<file path="src/rtl/hazard_scheduler.sv">
// hazard_scheduler: RAW scoreboard, stall/bubble and branch-flush sequencer
// for the fetch/decode/execute/memory/writeback pipe. No datapath.
//
// Ports:
//   clk, rst          clock, synchronous active-high reset
//   dec_valid         decode holds a real instruction
//   dec_rSel1/2       source registers, dec_use1/2 source-read enables
//   dec_regWrEn       decode instruction writes dec_regToWrite
//   dec_isLoad        write data comes from memory
//   ex_pcWrEn         execute resolved a taken PC write
//   stall_f           hold PC and fetch-decode pipe
//   bubble_d          load NOP into decode-execute pipe
//   flush_fd/flush_de clear fetch-decode / decode-execute pipe
//   busy              registered: any slot valid or FSM not in RUN
//   stall_count       saturating hazard-stall cycle count
//   flush_count       saturating flush cycle count
//
// Build option: FORWARD_EN (defined: only load-use hits in slot0 stall).
module hazard_scheduler #(
    parameter int selBits     = 4,
    parameter int trackDepth  = 3,
    parameter int flushCycles = 2,
    parameter int cntWidth    = 16
) (
    input  logic                clk,
    input  logic                rst,
    input  logic                dec_valid,
    input  logic [selBits-1:0]  dec_rSel1,
    input  logic [selBits-1:0]  dec_rSel2,
    input  logic                dec_use1,
    input  logic                dec_use2,
    input  logic                dec_regWrEn,
    input  logic [selBits-1:0]  dec_regToWrite,
    input  logic                dec_isLoad,
    input  logic                ex_pcWrEn,
    output logic                stall_f,
    output logic                bubble_d,
    output logic                flush_fd,
    output logic                flush_de,
    output logic                busy,
    output logic [cntWidth-1:0] stall_count,
    output logic [cntWidth-1:0] flush_count
);

    localparam int FcW = (flushCycles > 1) ? $clog2(flushCycles) : 1;
    localparam logic [FcW-1:0] FC_LOAD = FcW'(flushCycles - 1);

    typedef enum logic {
        RUN   = 1'b0,
        FLUSH = 1'b1
    } state_t;

    state_t state;
    state_t state_nx;
    logic [FcW-1:0] fcnt;
    logic [FcW-1:0] fcnt_nx;

    // slot0 = EX, slot1 = MEM, slot(trackDepth-1) = WB
    logic [trackDepth-1:0] slot_vld;
    logic [trackDepth-1:0] slot_ld;
    logic [selBits-1:0]    slot_reg [trackDepth];
    logic [trackDepth-1:0] vld_nx;

    logic hit;
    logic running;
    logic flushing;
    logic hazard;
    logic issue;
    logic busy_nx;

    // Only slot0's load flag matters with bypassing; without it none do.
    logic unused_ld;
    assign unused_ld = ^slot_ld;

    always_comb begin
        hit = 1'b0;
        for (int i = 0; i < trackDepth; i++) begin
            if (slot_vld[i] &&
                ((dec_use1 && slot_reg[i] == dec_rSel1) ||
                 (dec_use2 && slot_reg[i] == dec_rSel2))) begin
`ifdef FORWARD_EN
                if (i == 0 && slot_ld[0]) begin
                    hit = 1'b1;
                end
`else
                hit = 1'b1;
`endif
            end
        end
    end

    assign running  = (state == RUN);
    assign flushing = !rst && (ex_pcWrEn || state == FLUSH);
    assign hazard   = !rst && dec_valid && running && hit;

    // A redirect makes the stalled instruction dead, so flush wins.
    assign stall_f  = hazard && !flushing;
    assign bubble_d = stall_f;
    assign flush_fd = flushing;
    assign flush_de = flushing;

    assign issue = !rst && dec_valid && dec_regWrEn && running &&
                   !ex_pcWrEn && !stall_f;

    assign vld_nx  = {slot_vld[trackDepth-2:0], issue};
    assign busy_nx = (|vld_nx) || (state_nx != RUN);

    always_comb begin
        state_nx = state;
        fcnt_nx  = fcnt;
        unique case (state)
            RUN: begin
                if (ex_pcWrEn && flushCycles > 1) begin
                    state_nx = FLUSH;
                    fcnt_nx  = FC_LOAD;
                end
            end
            FLUSH: begin
                if (ex_pcWrEn) begin
                    fcnt_nx = FC_LOAD;
                end else if (fcnt <= FcW'(1)) begin
                    state_nx = RUN;
                    fcnt_nx  = '0;
                end else begin
                    fcnt_nx = fcnt - FcW'(1);
                end
            end
            default: begin
                state_nx = RUN;
                fcnt_nx  = '0;
            end
        endcase
    end

    always_ff @(posedge clk) begin
        if (rst) begin
            state       <= RUN;
            fcnt        <= '0;
            slot_vld    <= '0;
            slot_ld     <= '0;
            busy        <= 1'b0;
            stall_count <= '0;
            flush_count <= '0;
            for (int i = 0; i < trackDepth; i++) begin
                slot_reg[i] <= '0;
            end
        end else begin
            state       <= state_nx;
            fcnt        <= fcnt_nx;
            slot_vld    <= vld_nx;
            slot_ld     <= {slot_ld[trackDepth-2:0], dec_isLoad};
            busy        <= busy_nx;
            slot_reg[0] <= dec_regToWrite;
            for (int i = 1; i < trackDepth; i++) begin
                slot_reg[i] <= slot_reg[i-1];
            end
            if (stall_f && stall_count != '1) begin
                stall_count <= stall_count + cntWidth'(1);
            end
            if (flushing && flush_count != '1) begin
                flush_count <= flush_count + cntWidth'(1);
            end
        end
    end

endmodule

</file>
<file path="config.mk">
export PLATFORM = ihp-sg13g2
export DESIGN_NAME = hazard_scheduler
export DESIGN_NICKNAME = d
export VERILOG_FILES = /design/src/rtl/hazard_scheduler.sv
export SDC_FILE = /design/constraint.sdc
export NUM_CORES = 1
export LEC_CHECK = 0
export BUFFER_PORTS_ARGS = -buffer_cell sg13g2_buf_2
export CORE_MARGIN = 20
export CORE_UTILIZATION = 50
export CTS_BUF_LIST = sg13g2_buf_8
export CTS_CLUSTER_SIZE = 8
export DETAILED_ROUTE_END_ITERATION = 7
export PLACE_DENSITY = 0.72
export SYNTH_ARGS = -nofsm -noshare
export SYNTH_HDL_FRONTEND = slang
export SYNTH_SLANG_ARGS = --single-unit
</file>
<file path="constraint.sdc">
create_clock -name clk -period 4.52 [get_ports clk]
set_clock_uncertainty 0.2 [all_clocks]
set_input_delay 0.904 -clock clk [delete_from_list [all_inputs] [get_ports clk]]
set_output_delay 0.904 -clock clk [all_outputs]
set_load 0.005 [all_outputs]
</file>
<file path="ihp-sg13g2_excerpts/config.mk">
# Excerpt of ihp-sg13g2/config.mk
# A value set with ?= is a default, which the design's own settings replace.
export DONT_USE_CELLS += \
sg13g2_lgcp_1 \
sg13g2_sighold \
sg13g2_slgcp_1 \
sg13g2_dfrbp_2
export MIN_ROUTING_LAYER    ?= Metal2
export MAX_ROUTING_LAYER    ?= Metal5
</file>
<file path="ihp-sg13g2_excerpts/tech.lef">
# Excerpt of ihp-sg13g2/lef/sg13g2_tech.lef
LAYER Metal2
  TYPE ROUTING ;
  DIRECTION VERTICAL ;
  PITCH 0.48 ;
  WIDTH 0.20 ;
END Metal2
LAYER Metal3
  TYPE ROUTING ;
  DIRECTION HORIZONTAL ;
  PITCH 0.42 ;
  WIDTH 0.20 ;
END Metal3
LAYER Metal4
  TYPE ROUTING ;
  DIRECTION VERTICAL ;
  PITCH 0.48 ;
  WIDTH 0.20 ;
END Metal4
LAYER Metal5
  TYPE ROUTING ;
  DIRECTION HORIZONTAL ;
  PITCH 0.42 ;
  WIDTH 0.20 ;
END Metal5
# Excerpt of ihp-sg13g2/lef/sg13g2_stdcell.lef
SITE CoreSite
  CLASS CORE ;
  SIZE 0.48 BY 3.78 ;
END CoreSite
</file>
<file path="ihp-sg13g2_excerpts/setRC.tcl">
# Excerpt of ihp-sg13g2/setRC.tcl
# Resistance in kohm and capacitance in pF, per um of wire. Final timing uses extracted values instead.
set_layer_rc -layer Metal2 -resistance 2.53519E-03 -capacitance 1.69121E-04
set_layer_rc -layer Metal3 -resistance 1.54329E-03 -capacitance 1.82832E-04
set_layer_rc -layer Metal4 -resistance 6.31424E-04 -capacitance 1.66454E-04
set_layer_rc -layer Metal5 -resistance 6.84051E-04 -capacitance 8.57431E-05
set_wire_rc -signal -resistance 2.07259E-03 -capacitance 1.73072E-04
set_wire_rc -clock -resistance 2.48603E-03 -capacitance 1.44812E-04
</file>
<file path="ihp-sg13g2_excerpts/cells.lib">
/* Excerpt of the cell library that the flow read, with its values unchanged. Cells: for some kinds
   of gate, the type with the most instances after synthesis. Some cells of the worst setup path
   after synthesis are included. Some of that path's arcs have their delay table, with only the
   index points near the path's slews and loads. Of an arc's conditions, only those that set its
   delay on the path are kept. Further tables are examples, with their first few index points only.
   Everything else is left out. */
/* ihp-sg13g2/lib/sg13g2_stdcell_typ_1p20V_25C.lib */
library (sg13g2_stdcell_typ_1p20V_25C) {
  delay_model : table_lookup;
  capacitive_load_unit (1,pf);
  leakage_power_unit : "1pW";
  time_unit : "1ns";
  voltage_unit : "1V";
  input_threshold_pct_fall : 50;
  input_threshold_pct_rise : 50;
  nom_temperature : 25;
  nom_voltage : 1.2;
  output_threshold_pct_fall : 50;
  output_threshold_pct_rise : 50;
  slew_lower_threshold_pct_fall : 20;
  slew_lower_threshold_pct_rise : 20;
  slew_upper_threshold_pct_fall : 80;
  slew_upper_threshold_pct_rise : 80;
  operating_conditions (sg13g2_stdcell_typ_1p20V_25C) {
    process : 1;
    temperature : 25;
    voltage : 1.2;
  }
  power_lut_template (POWER_7x7ds1) {
    variable_1 : input_transition_time;
    variable_2 : total_output_net_capacitance;
  }
  lu_table_template (TIMING_DELAY_7x7ds1) {
    variable_1 : input_net_transition;
    variable_2 : total_output_net_capacitance;
  }
  power_lut_template (passive_POWER_7x1ds1) {
    variable_1 : input_transition_time;
  }
  cell (sg13g2_and2_1) {
    area : 9.072;
    pin (X) {
      direction : "output";
      function : "(A*B)";
      timing () {
        related_pin : "B";
        timing_sense : positive_unate;
        timing_type : combinational;
        cell_rise (TIMING_DELAY_7x7ds1) {
          index_1 ("0.0966, 0.174, 0.3294, 0.6408");
          index_2 ("0.001, 0.0234, 0.039");
          values ( \
            "0.101782, 0.171414, 0.21506", \
            "0.12286, 0.19369, 0.237393", \
            "0.153264, 0.226618, 0.270243", \
            "0.194895, 0.275986, 0.319144" \
          );
        }
      }
    }
    pin (A) {
      direction : "input";
      capacitance : 0.00254256;
      rise_capacitance : 0.00254437;
      fall_capacitance : 0.00254074;
    }
    pin (B) {
      direction : "input";
      capacitance : 0.00253612;
      rise_capacitance : 0.0025895;
      fall_capacitance : 0.00248274;
    }
  }
  cell (sg13g2_dfrbpq_1) {
    area : 48.9888;
    cell_leakage_power : 510.516;
    pin (Q) {
      direction : "output";
      function : "IQ";
    }
    pin (CLK) {
      direction : "input";
      capacitance : 0.00276968;
      rise_capacitance : 0.00296935;
      fall_capacitance : 0.00253673;
      internal_power () {
        rise_power (passive_POWER_7x1ds1) {
          index_1 ("0.0186, 0.0966");
          values ( \
            "0.0110468, 0.0106605" \
          );
        }
      }
    }
    pin (D) {
      direction : "input";
      capacitance : 0.00141962;
      rise_capacitance : 0.00140953;
      fall_capacitance : 0.00142972;
    }
    pin (RESET_B) {
      direction : "input";
      capacitance : 0.00508666;
      rise_capacitance : 0.00509659;
      fall_capacitance : 0.00507838;
    }
    ff (IQ,IQN) {
      clear : "RESET_B'";
      clocked_on : "CLK";
      next_state : "D";
    }
  }
  cell (sg13g2_mux2_1) {
    area : 18.144;
    cell_leakage_power : 246.339;
    pin (X) {
      direction : "output";
      function : "(!S*A0)+(S*A1)";
    }
    pin (A0) {
      direction : "input";
      capacitance : 0.00278055;
      rise_capacitance : 0.00282301;
      fall_capacitance : 0.00273808;
    }
    pin (A1) {
      direction : "input";
      capacitance : 0.00288461;
      rise_capacitance : 0.0029269;
      fall_capacitance : 0.00284232;
    }
    pin (S) {
      direction : "input";
      capacitance : 0.00505031;
      rise_capacitance : 0.00509659;
      fall_capacitance : 0.00500403;
    }
  }
  cell (sg13g2_nand3_1) {
    area : 9.072;
    cell_leakage_power : 87.1848;
    pin (Y) {
      direction : "output";
      function : "!(A*B*C)";
      timing () {
        related_pin : "C";
        timing_sense : negative_unate;
        timing_type : combinational;
        cell_rise (TIMING_DELAY_7x7ds1) {
          index_1 ("0.0186, 0.0966, 0.174");
          index_2 ("0.001, 0.0234, 0.039");
          values ( \
            "0.0313866, 0.0958941, 0.139441", \
            "0.0617536, 0.139592, 0.184045", \
            "0.0792797, 0.175198, 0.224006" \
          );
        }
      }
    }
    pin (A) {
      direction : "input";
      capacitance : 0.00287977;
      rise_capacitance : 0.00291574;
      fall_capacitance : 0.0028438;
    }
    pin (B) {
      direction : "input";
      capacitance : 0.00300949;
      rise_capacitance : 0.00311491;
      fall_capacitance : 0.00290407;
    }
    pin (C) {
      direction : "input";
      capacitance : 0.00297917;
      rise_capacitance : 0.00310025;
      fall_capacitance : 0.00285809;
    }
  }
  cell (sg13g2_nor2_1) {
    area : 7.2576;
    cell_leakage_power : 82.9235;
    pin (Y) {
      direction : "output";
      function : "!(A+B)";
    }
    pin (A) {
      direction : "input";
      capacitance : 0.00304068;
      rise_capacitance : 0.00301218;
      fall_capacitance : 0.00306918;
    }
    pin (B) {
      direction : "input";
      capacitance : 0.00291906;
      rise_capacitance : 0.00299277;
      fall_capacitance : 0.00284534;
    }
  }
  cell (sg13g2_nor4_1) {
    area : 10.8864;
    pin (Y) {
      direction : "output";
      function : "!(A+B+C+D)";
      timing () {
        related_pin : "D";
        timing_sense : negative_unate;
        timing_type : combinational;
        cell_fall (TIMING_DELAY_7x7ds1) {
          index_1 ("0.0186, 0.0966");
          index_2 ("0.001, 0.0234");
          values ( \
            "0.0254532, 0.076734", \
            "0.0511428, 0.123533" \
          );
        }
      }
    }
    pin (A) {
      direction : "input";
      capacitance : 0.00298675;
      rise_capacitance : 0.0029524;
      fall_capacitance : 0.00302109;
    }
    pin (B) {
      direction : "input";
      capacitance : 0.003003;
      rise_capacitance : 0.00299387;
      fall_capacitance : 0.00301212;
    }
    pin (C) {
      direction : "input";
      capacitance : 0.00297233;
      rise_capacitance : 0.00298617;
      fall_capacitance : 0.00295848;
    }
    pin (D) {
      direction : "input";
      capacitance : 0.00283259;
      rise_capacitance : 0.00292446;
      fall_capacitance : 0.00274073;
    }
  }
  cell (sg13g2_xnor2_1) {
    area : 14.5152;
    pin (Y) {
      direction : "output";
      function : "!(A^B)";
      timing () {
        related_pin : "B";
        timing_sense : positive_unate;
        timing_type : combinational;
        when : "A";
        cell_fall (TIMING_DELAY_7x7ds1) {
          index_1 ("0.0186, 0.0966, 0.174");
          index_2 ("0.001, 0.0234, 0.039");
          values ( \
            "0.0719399, 0.16319, 0.226812", \
            "0.103958, 0.197621, 0.261463", \
            "0.124748, 0.219568, 0.283388" \
          );
        }
      }
    }
    pin (A) {
      direction : "input";
      capacitance : 0.00562179;
      rise_capacitance : 0.00565498;
      fall_capacitance : 0.0055886;
    }
    pin (B) {
      direction : "input";
      capacitance : 0.00508831;
      rise_capacitance : 0.00510961;
      fall_capacitance : 0.00506701;
    }
  }
  cell (sg13g2_xor2_1) {
    area : 14.5152;
    cell_leakage_power : 184.817;
    pin (X) {
      direction : "output";
      function : "(A^B)";
      internal_power () {
        related_pin : "B";
        rise_power (POWER_7x7ds1) {
          index_1 ("0.0186, 0.0966, 0.174");
          index_2 ("0.001, 0.0234, 0.039");
          values ( \
            "0.00742155, 0.00698425, 0.00675817", \
            "0.00669373, 0.00663575, 0.00648968", \
            "0.00653117, 0.00655329, 0.00644609" \
          );
        }
      }
    }
    pin (A) {
      direction : "input";
      capacitance : 0.00574527;
      rise_capacitance : 0.00581365;
      fall_capacitance : 0.00567688;
    }
    pin (B) {
      direction : "input";
      capacitance : 0.00513561;
      rise_capacitance : 0.00521677;
      fall_capacitance : 0.00505445;
    }
  }
}
</file>
-- Yosys cells after proc, flatten, opt, wreduce, memory -nomap -nowiden
Memory sizes are Yosys's and may differ from the RTL's.
Cells that the tools add are included.
- word-level logic and storage cells: 60
- memories: 1
- flip-flop bits (word level): 37
- bits of input ports: 20
- output and inout port bits: 37
- memory bits (writable): 12
- eq/ne operators: 8
- reductions and logical operators: 30
- add/sub/neg operators: 2
- bitwise operators: 4
- mux-type cells: 10
- memories (name ; words ; width ; read ports ; clocked after Yosys merged registers in ; write ports ; line ; text):
    slot_reg ; 3 ; 4 ; 3 ; 0 ; 3 ; 61 ; logic [selBits-1:0] slot_reg [trackDepth];
- operators with widths (kind ; count):
    $add A16 B1 Y16 const B ; 2
    $ne A16 B16 Y1 const B ; 2
    $eq A4 B4 Y1 ; 6
    $logic_and A1 B1 Y1 ; 20
    $mux W4 ; 3
    $mux W1 ; 7
    $logic_or A1 B1 Y1 ; 5
    $logic_not A1 Y1 ; 4
    $or A1 B1 Y1 ; 3
    $reduce_or A3 Y1 ; 1
    $not A1 Y1 ; 1

-- Longest topological paths before layout
- word-level depth: 13
- depth in mapped cells: 9
- depth with buffers taken out: 7

-- Worst setup path after synthesis
OpenSTA, ideal clock, no wires.
- path type: in2out
- start: input port dec_rSel2[2]
- end: output port stall_f
- stages on the path: 9
- required time: 3416 ps
- slack: 1674 ps
- data arrival time: 1742 ps
- path through: xnor2_1 > nand3_1 > nor4_1 > nor4_1 > and2_1 > buf_2 > buf_2 > nor2_1 > buf_1
- cells in the longest elaborated chain, start to end: 9
- RTL lines (element ; line ; text):
    start, declared ; 29 ; input logic [selBits-1:0] dec_rSel2,
    $eq A4 B4 Y1 ; 80 ; (dec_use2 && slot_reg[i] == dec_rSel2))) begin
    $logic_and A1 B1 Y1 ; 80 ;
    $logic_or A1 B1 Y1 ; 79 ; ((dec_use1 && slot_reg[i] == dec_rSel1) ||
    $logic_and A1 B1 Y1 ; 78 ; if (slot_vld[i] &&
    $mux W1 (2 in a row) ; 78 ;
    $mux W1 * ; 78 ;
    $logic_and A1 B1 Y1 * ; 94 ; assign hazard = !rst && dec_valid && running && hit;
    $logic_and A1 B1 Y1 * ; 97 ; assign stall_f = hazard && !flushing;
    end, declared ; 36 ; output logic stall_f,
Mark *: on every way between the ends. The rest lies on a longest branch, timed or not.

-- Worst setup path in the final report
- start: input port dec_rSel1[1]
- end: output port bubble_d
- cells in the longest elaborated chain, start to end: 9
- RTL lines (element ; line ; text):
    start, declared ; 28 ; input logic [selBits-1:0] dec_rSel1,
    $eq A4 B4 Y1 ; 79 ;
    $logic_and A1 B1 Y1 ; 79 ;
    $logic_or A1 B1 Y1 ; 79 ;
    $logic_and A1 B1 Y1 ; 78 ;
    $mux W1 (2 in a row) ; 78 ;
    $mux W1 * ; 78 ;
    $logic_and A1 B1 Y1 * ; 94 ;
    $logic_and A1 B1 Y1 * ; 97 ;
    end, declared ; 37 ; output logic bubble_d,
Marked as above.

-- Use of the excerpt's cells after synthesis
- cells by type (cell ; count ; total area (µm²)):
    dfrbpq_1 ; 49 ; 2400.5
    nor2_1 ; 35 ; 254.0
    xor2_1 ; 28 ; 406.4
    nand3_1 ; 15 ; 136.1
    mux2_1 ; 10 ; 181.4
    nor4_1 ; 10 ; 108.9
    xnor2_1 ; 9 ; 130.6
    and2_1 ; 5 ; 45.4
    other types (21) ; 110 ; 1041.5
    all cells ; 271 ; 4704.7

-- Slew, load and delay along the worst setup path after synthesis
OpenSTA, ideal clock, no wires.
- path type: in2out
- input arrival: 0.9040 ns
- arcs (cell ; pins ; edge in and out ; slew at the input (ns) ; output load (pF) ; cell delay (ns)):
    xnor2_1 ; B->Y ; fall->fall ; 0.0000 ; 0.0029 ; 0.0718
    nand3_1 ; C->Y ; fall->rise ; 0.0416 ; 0.0029 ; 0.0462
    nor4_1 ; D->Y ; rise->fall ; 0.0362 ; 0.0030 ; 0.0363
    nor4_1 ; A->Y ; fall->rise ; 0.0364 ; 0.0085 ; 0.2115
    and2_1 ; B->X ; rise->rise ; 0.2034 ; 0.0027 ; 0.1339
    buf_2 ; A->X ; rise->rise ; 0.0299 ; 0.0196 ; 0.0901
    buf_2 ; A->X ; rise->rise ; 0.0515 ; 0.0318 ; 0.1193
    nor2_1 ; B->Y ; rise->fall ; 0.0755 ; 0.0072 ; 0.0569
    buf_1 ; A->X ; fall->fall ; 0.0402 ; 0.0050 ; 0.0717
- data arrival time: 1.7418 ns
- required time: 3.4160 ns
- slack: 1.6742 ns

==> summary.md <==
| Metric | Value |
|---|---|
| Status | `complete, no violations` |
| Die ar. | `18800 sq um` |
| Switching Share | `15.2%` |
| Synth area leaders | `dfrbpq_1, xor2_1, nor2_1` |
| Postcts setup bufs | `0` |
| Post-route DRC | `0` |
| Clock transition at path regs | `30 ps` |
| Post-synthesis simple-gate area fraction | `27.7%` |
| Yosys reg bits | `49` |
| Ys flop type | `dfrbpq_1` |
| Total gr overflow | `0` |
| CP Capture Type | `primary output` |
| Post-synthesis cell count | `271` |
| Inserted Clock Buffers | `9` |
| Critical path class | `in2out` |
| Vias per cell | `5.22` |
| CTS tree | `done` |
| Area Overhead vs Synth | `23.6%` |
| PnR Total Power | `0.000904 W` |
| Netlist cell types | `29` |
| Final Critical Period | `2880 ps` |
| Tap Count | `0` |
| Via count | `2047` |
| Rows | `24` |
| Worst Hold Class | `reg2reg` |
| Detailed Route Iter0 Violations | `78` |
| Final Net Count | `407` |
| Max cap viols | `0` |
| Peak Freq | `347 MHz` |
| P_int | `0.000766 W` |
| Starting Density | `53.8%` |
| Final wirelength | `8.44 mm` |
| Drt pass-1 iters | `4` |
| Critical Path Source Type | `primary input` |
| Largest net degree at the start of global routing | `9` |
| Worst-case clock buffer depth | `2` |
| Clock sinks | `49` |
| Die width | `137 microns` |
| Util after Layout | `66.4%` |
| Multi-input gate area | `2180 sq um` |
| ANT cells | `0` |
| H-Tree Depth | `3` |
| Seq. cell area | `2400 sq um` |
| Core ar. | `8750 sq um` |
| HPWL after detailed placement | `6.84 mm` |
| YS warnings | `2` |
| Setup TNS Final | `0 ps` |
| Hold Buf Count CTS | `0` |
| Share of cells above drive strength 1 | `17.9%` |
| Worst slack, placed | `1650 ps` |
| Antenna violations before repair | `0` |
| Largest family of logic cells by synthesized area | `simple AND/OR/NAND/NOR gates` |
| Final ANT Viol Nets | `0` |
| Pins Over Slew Limit | `0` |
| Post-Syn Area per Cell | `17.4 sq um` |
| Cell Area, Placed | `5560 sq um` |
| Average wire per standard cell | `21.5 microns` |
| Critical Path AT | `1780 ps` |
| Pleak | `209 nW` |
| Post-synth top area share | `51.0%` |
| Pwr dens | `156 nW/um^2` |
| Combinational Power Share | `4.8%` |
| Fin area | `5810 sq um` |
| Netlist Area Pre-Place | `4700 sq um` |
| Final setup margin | `1640 ps` |
| Fin crit share | `63.8%` |
| Max-fanout violation count | `0` |
| Top-count cell post-synth | `dfrbpq_1` |
| XOR/XNOR share of the synthesized area | `11.4%` |
| Die Y | `137 microns` |
| I/O pin count | `57` |
| Net Switching | `0.000138 W` |
| Fill count | `451` |
| Sequential cell fraction of total power | `66.4%` |
| Root buffer cell | `buf_8` |
| Gr usage total | `6.23%` |
| Fraction of synthesized area in multiplexers | `3.86%` |
| Sequential area share after synthesis | `51.0%` |
| Maximum VDD drop | `1.36 mV` |
| Tightest Pin Transition | `328 ps` |
| Final Hold Violating Endpoints | `0` |
| Post-synth top area cell | `dfrbpq_1` |
| Commonest cells in the netlist | `dfrbpq_1, nor2_1, xor2_1` |
| Crit Path Max Fanout | `3` |
| Global placer's final weighted congestion | `0.530` |
| IO Port Bufs | `55` |
| Max_slew headroom | `86.9%` |
| Complex-gate fraction of the synthesized area | `3.36%` |
| Clock Power Share | `28.8%` |
| Skew-Pair Late Insertion Delay | `170 ps` |
| RSZ-0062 raised after global routing | `no` |
| Global-route wire length before repair | `13.1 mm` |
| Final setup viols | `0` |
| Vias in the first global route | `2081` |
| Critical Path RT | `3420 ps` |
| Post-CTS sizing | `0` |
cell families after synthesis:
group,after synthesis
flops,49
xor+xnor,37
other cells,1
buf+inv,17
simple gates,140
mux,10
compound gates,17
metal layers:
| metal | part of all wire [%] | wire length [microns] | GRT usage [%] |
|---|---|---|---|
| Metal2 | 57 | 4770 | 16.5 |
| Metal3 | 42 | 3530 | 9.28 |
| Metal4 | 1.6 | 138 | 0 |
| Metal5 | 0 | 0 | 0 |
path summary, 6_finish.rpt:
kind | endpoint | from | slack, ps | depth (start not counted)
worst max-delay path | bubble_d | dec_rSel1[1] | 1640 | 7
worst min-delay path | slot_vld[1]$_SDFF_PP0_ | slot_vld[0]$_SDFF_PP0_ | 80 | 1
worst max register to register | stall_count[12]$_SDFFE_PP0P_ | slot_reg[0][2]$_SDFF_PP0_ | 2700 | 9
worst min register to register | slot_vld[1]$_SDFF_PP0_ | slot_vld[0]$_SDFF_PP0_ | 80 | 1
cells in the final DEF (no fill, tap or decap), types with 2 or more instances in the layout:
master    count
nand4_1       9
inv_1        13
nand2_1      13
buf_8         9
mux2_1       10
xnor2_1       9
o21ai_1       8
nor2_1       35
or2_1         2
dfrbpq_1     49
nor2b_1      26
a21oi_1       8
nand3_1      15
xor2_1       28
buf_1        13
or4_1         2
nand2_2       2
and4_1        4
nor4_1       10
tiehi        49
buf_2        55
and3_1        5
and2_1        5
nor3_1        7
cell type report:
type	count	area share, %
Inverter	6	0.562
Clock buffer	9	3.65
Timing Repair Buffer	68	10.2
Clock inverter	7	0.655
Tie cell	49	6.12
Multi-Input combinational cell	204	37.5
Sequential cell	49	41.3
power groups by stage:
stage	Sequential [W]	Clock [W]	Combinational [W]
2_1_floorplan	0.000605	0	0.0000266
3_3_place_gp	0.000606	0	0.0000419
3_5_place_dp	0.000606	0	0.0000429
4_1_cts	0.000601	0.000268	0.0000431
6_report	0.000601	0.000260	0.0000433
5_1_grt	0.000601	0.000284	0.0000486
through the flow:
stage,hold slack (ps),instances
finish,83.8,392
global placement,75.6,376
detailed placement,74.2,376
CTS,83.4,392
floorplan,68.3,319
global route,103,392
worst max-delay path, stage by stage:
cell and delay, ps:
buf_2 80, xor2_1 110, nor4_1 220, o21ai_1 140
and2_1 120, nor2_1 90, buf_2 110
(Power assumes the default switching activity.)
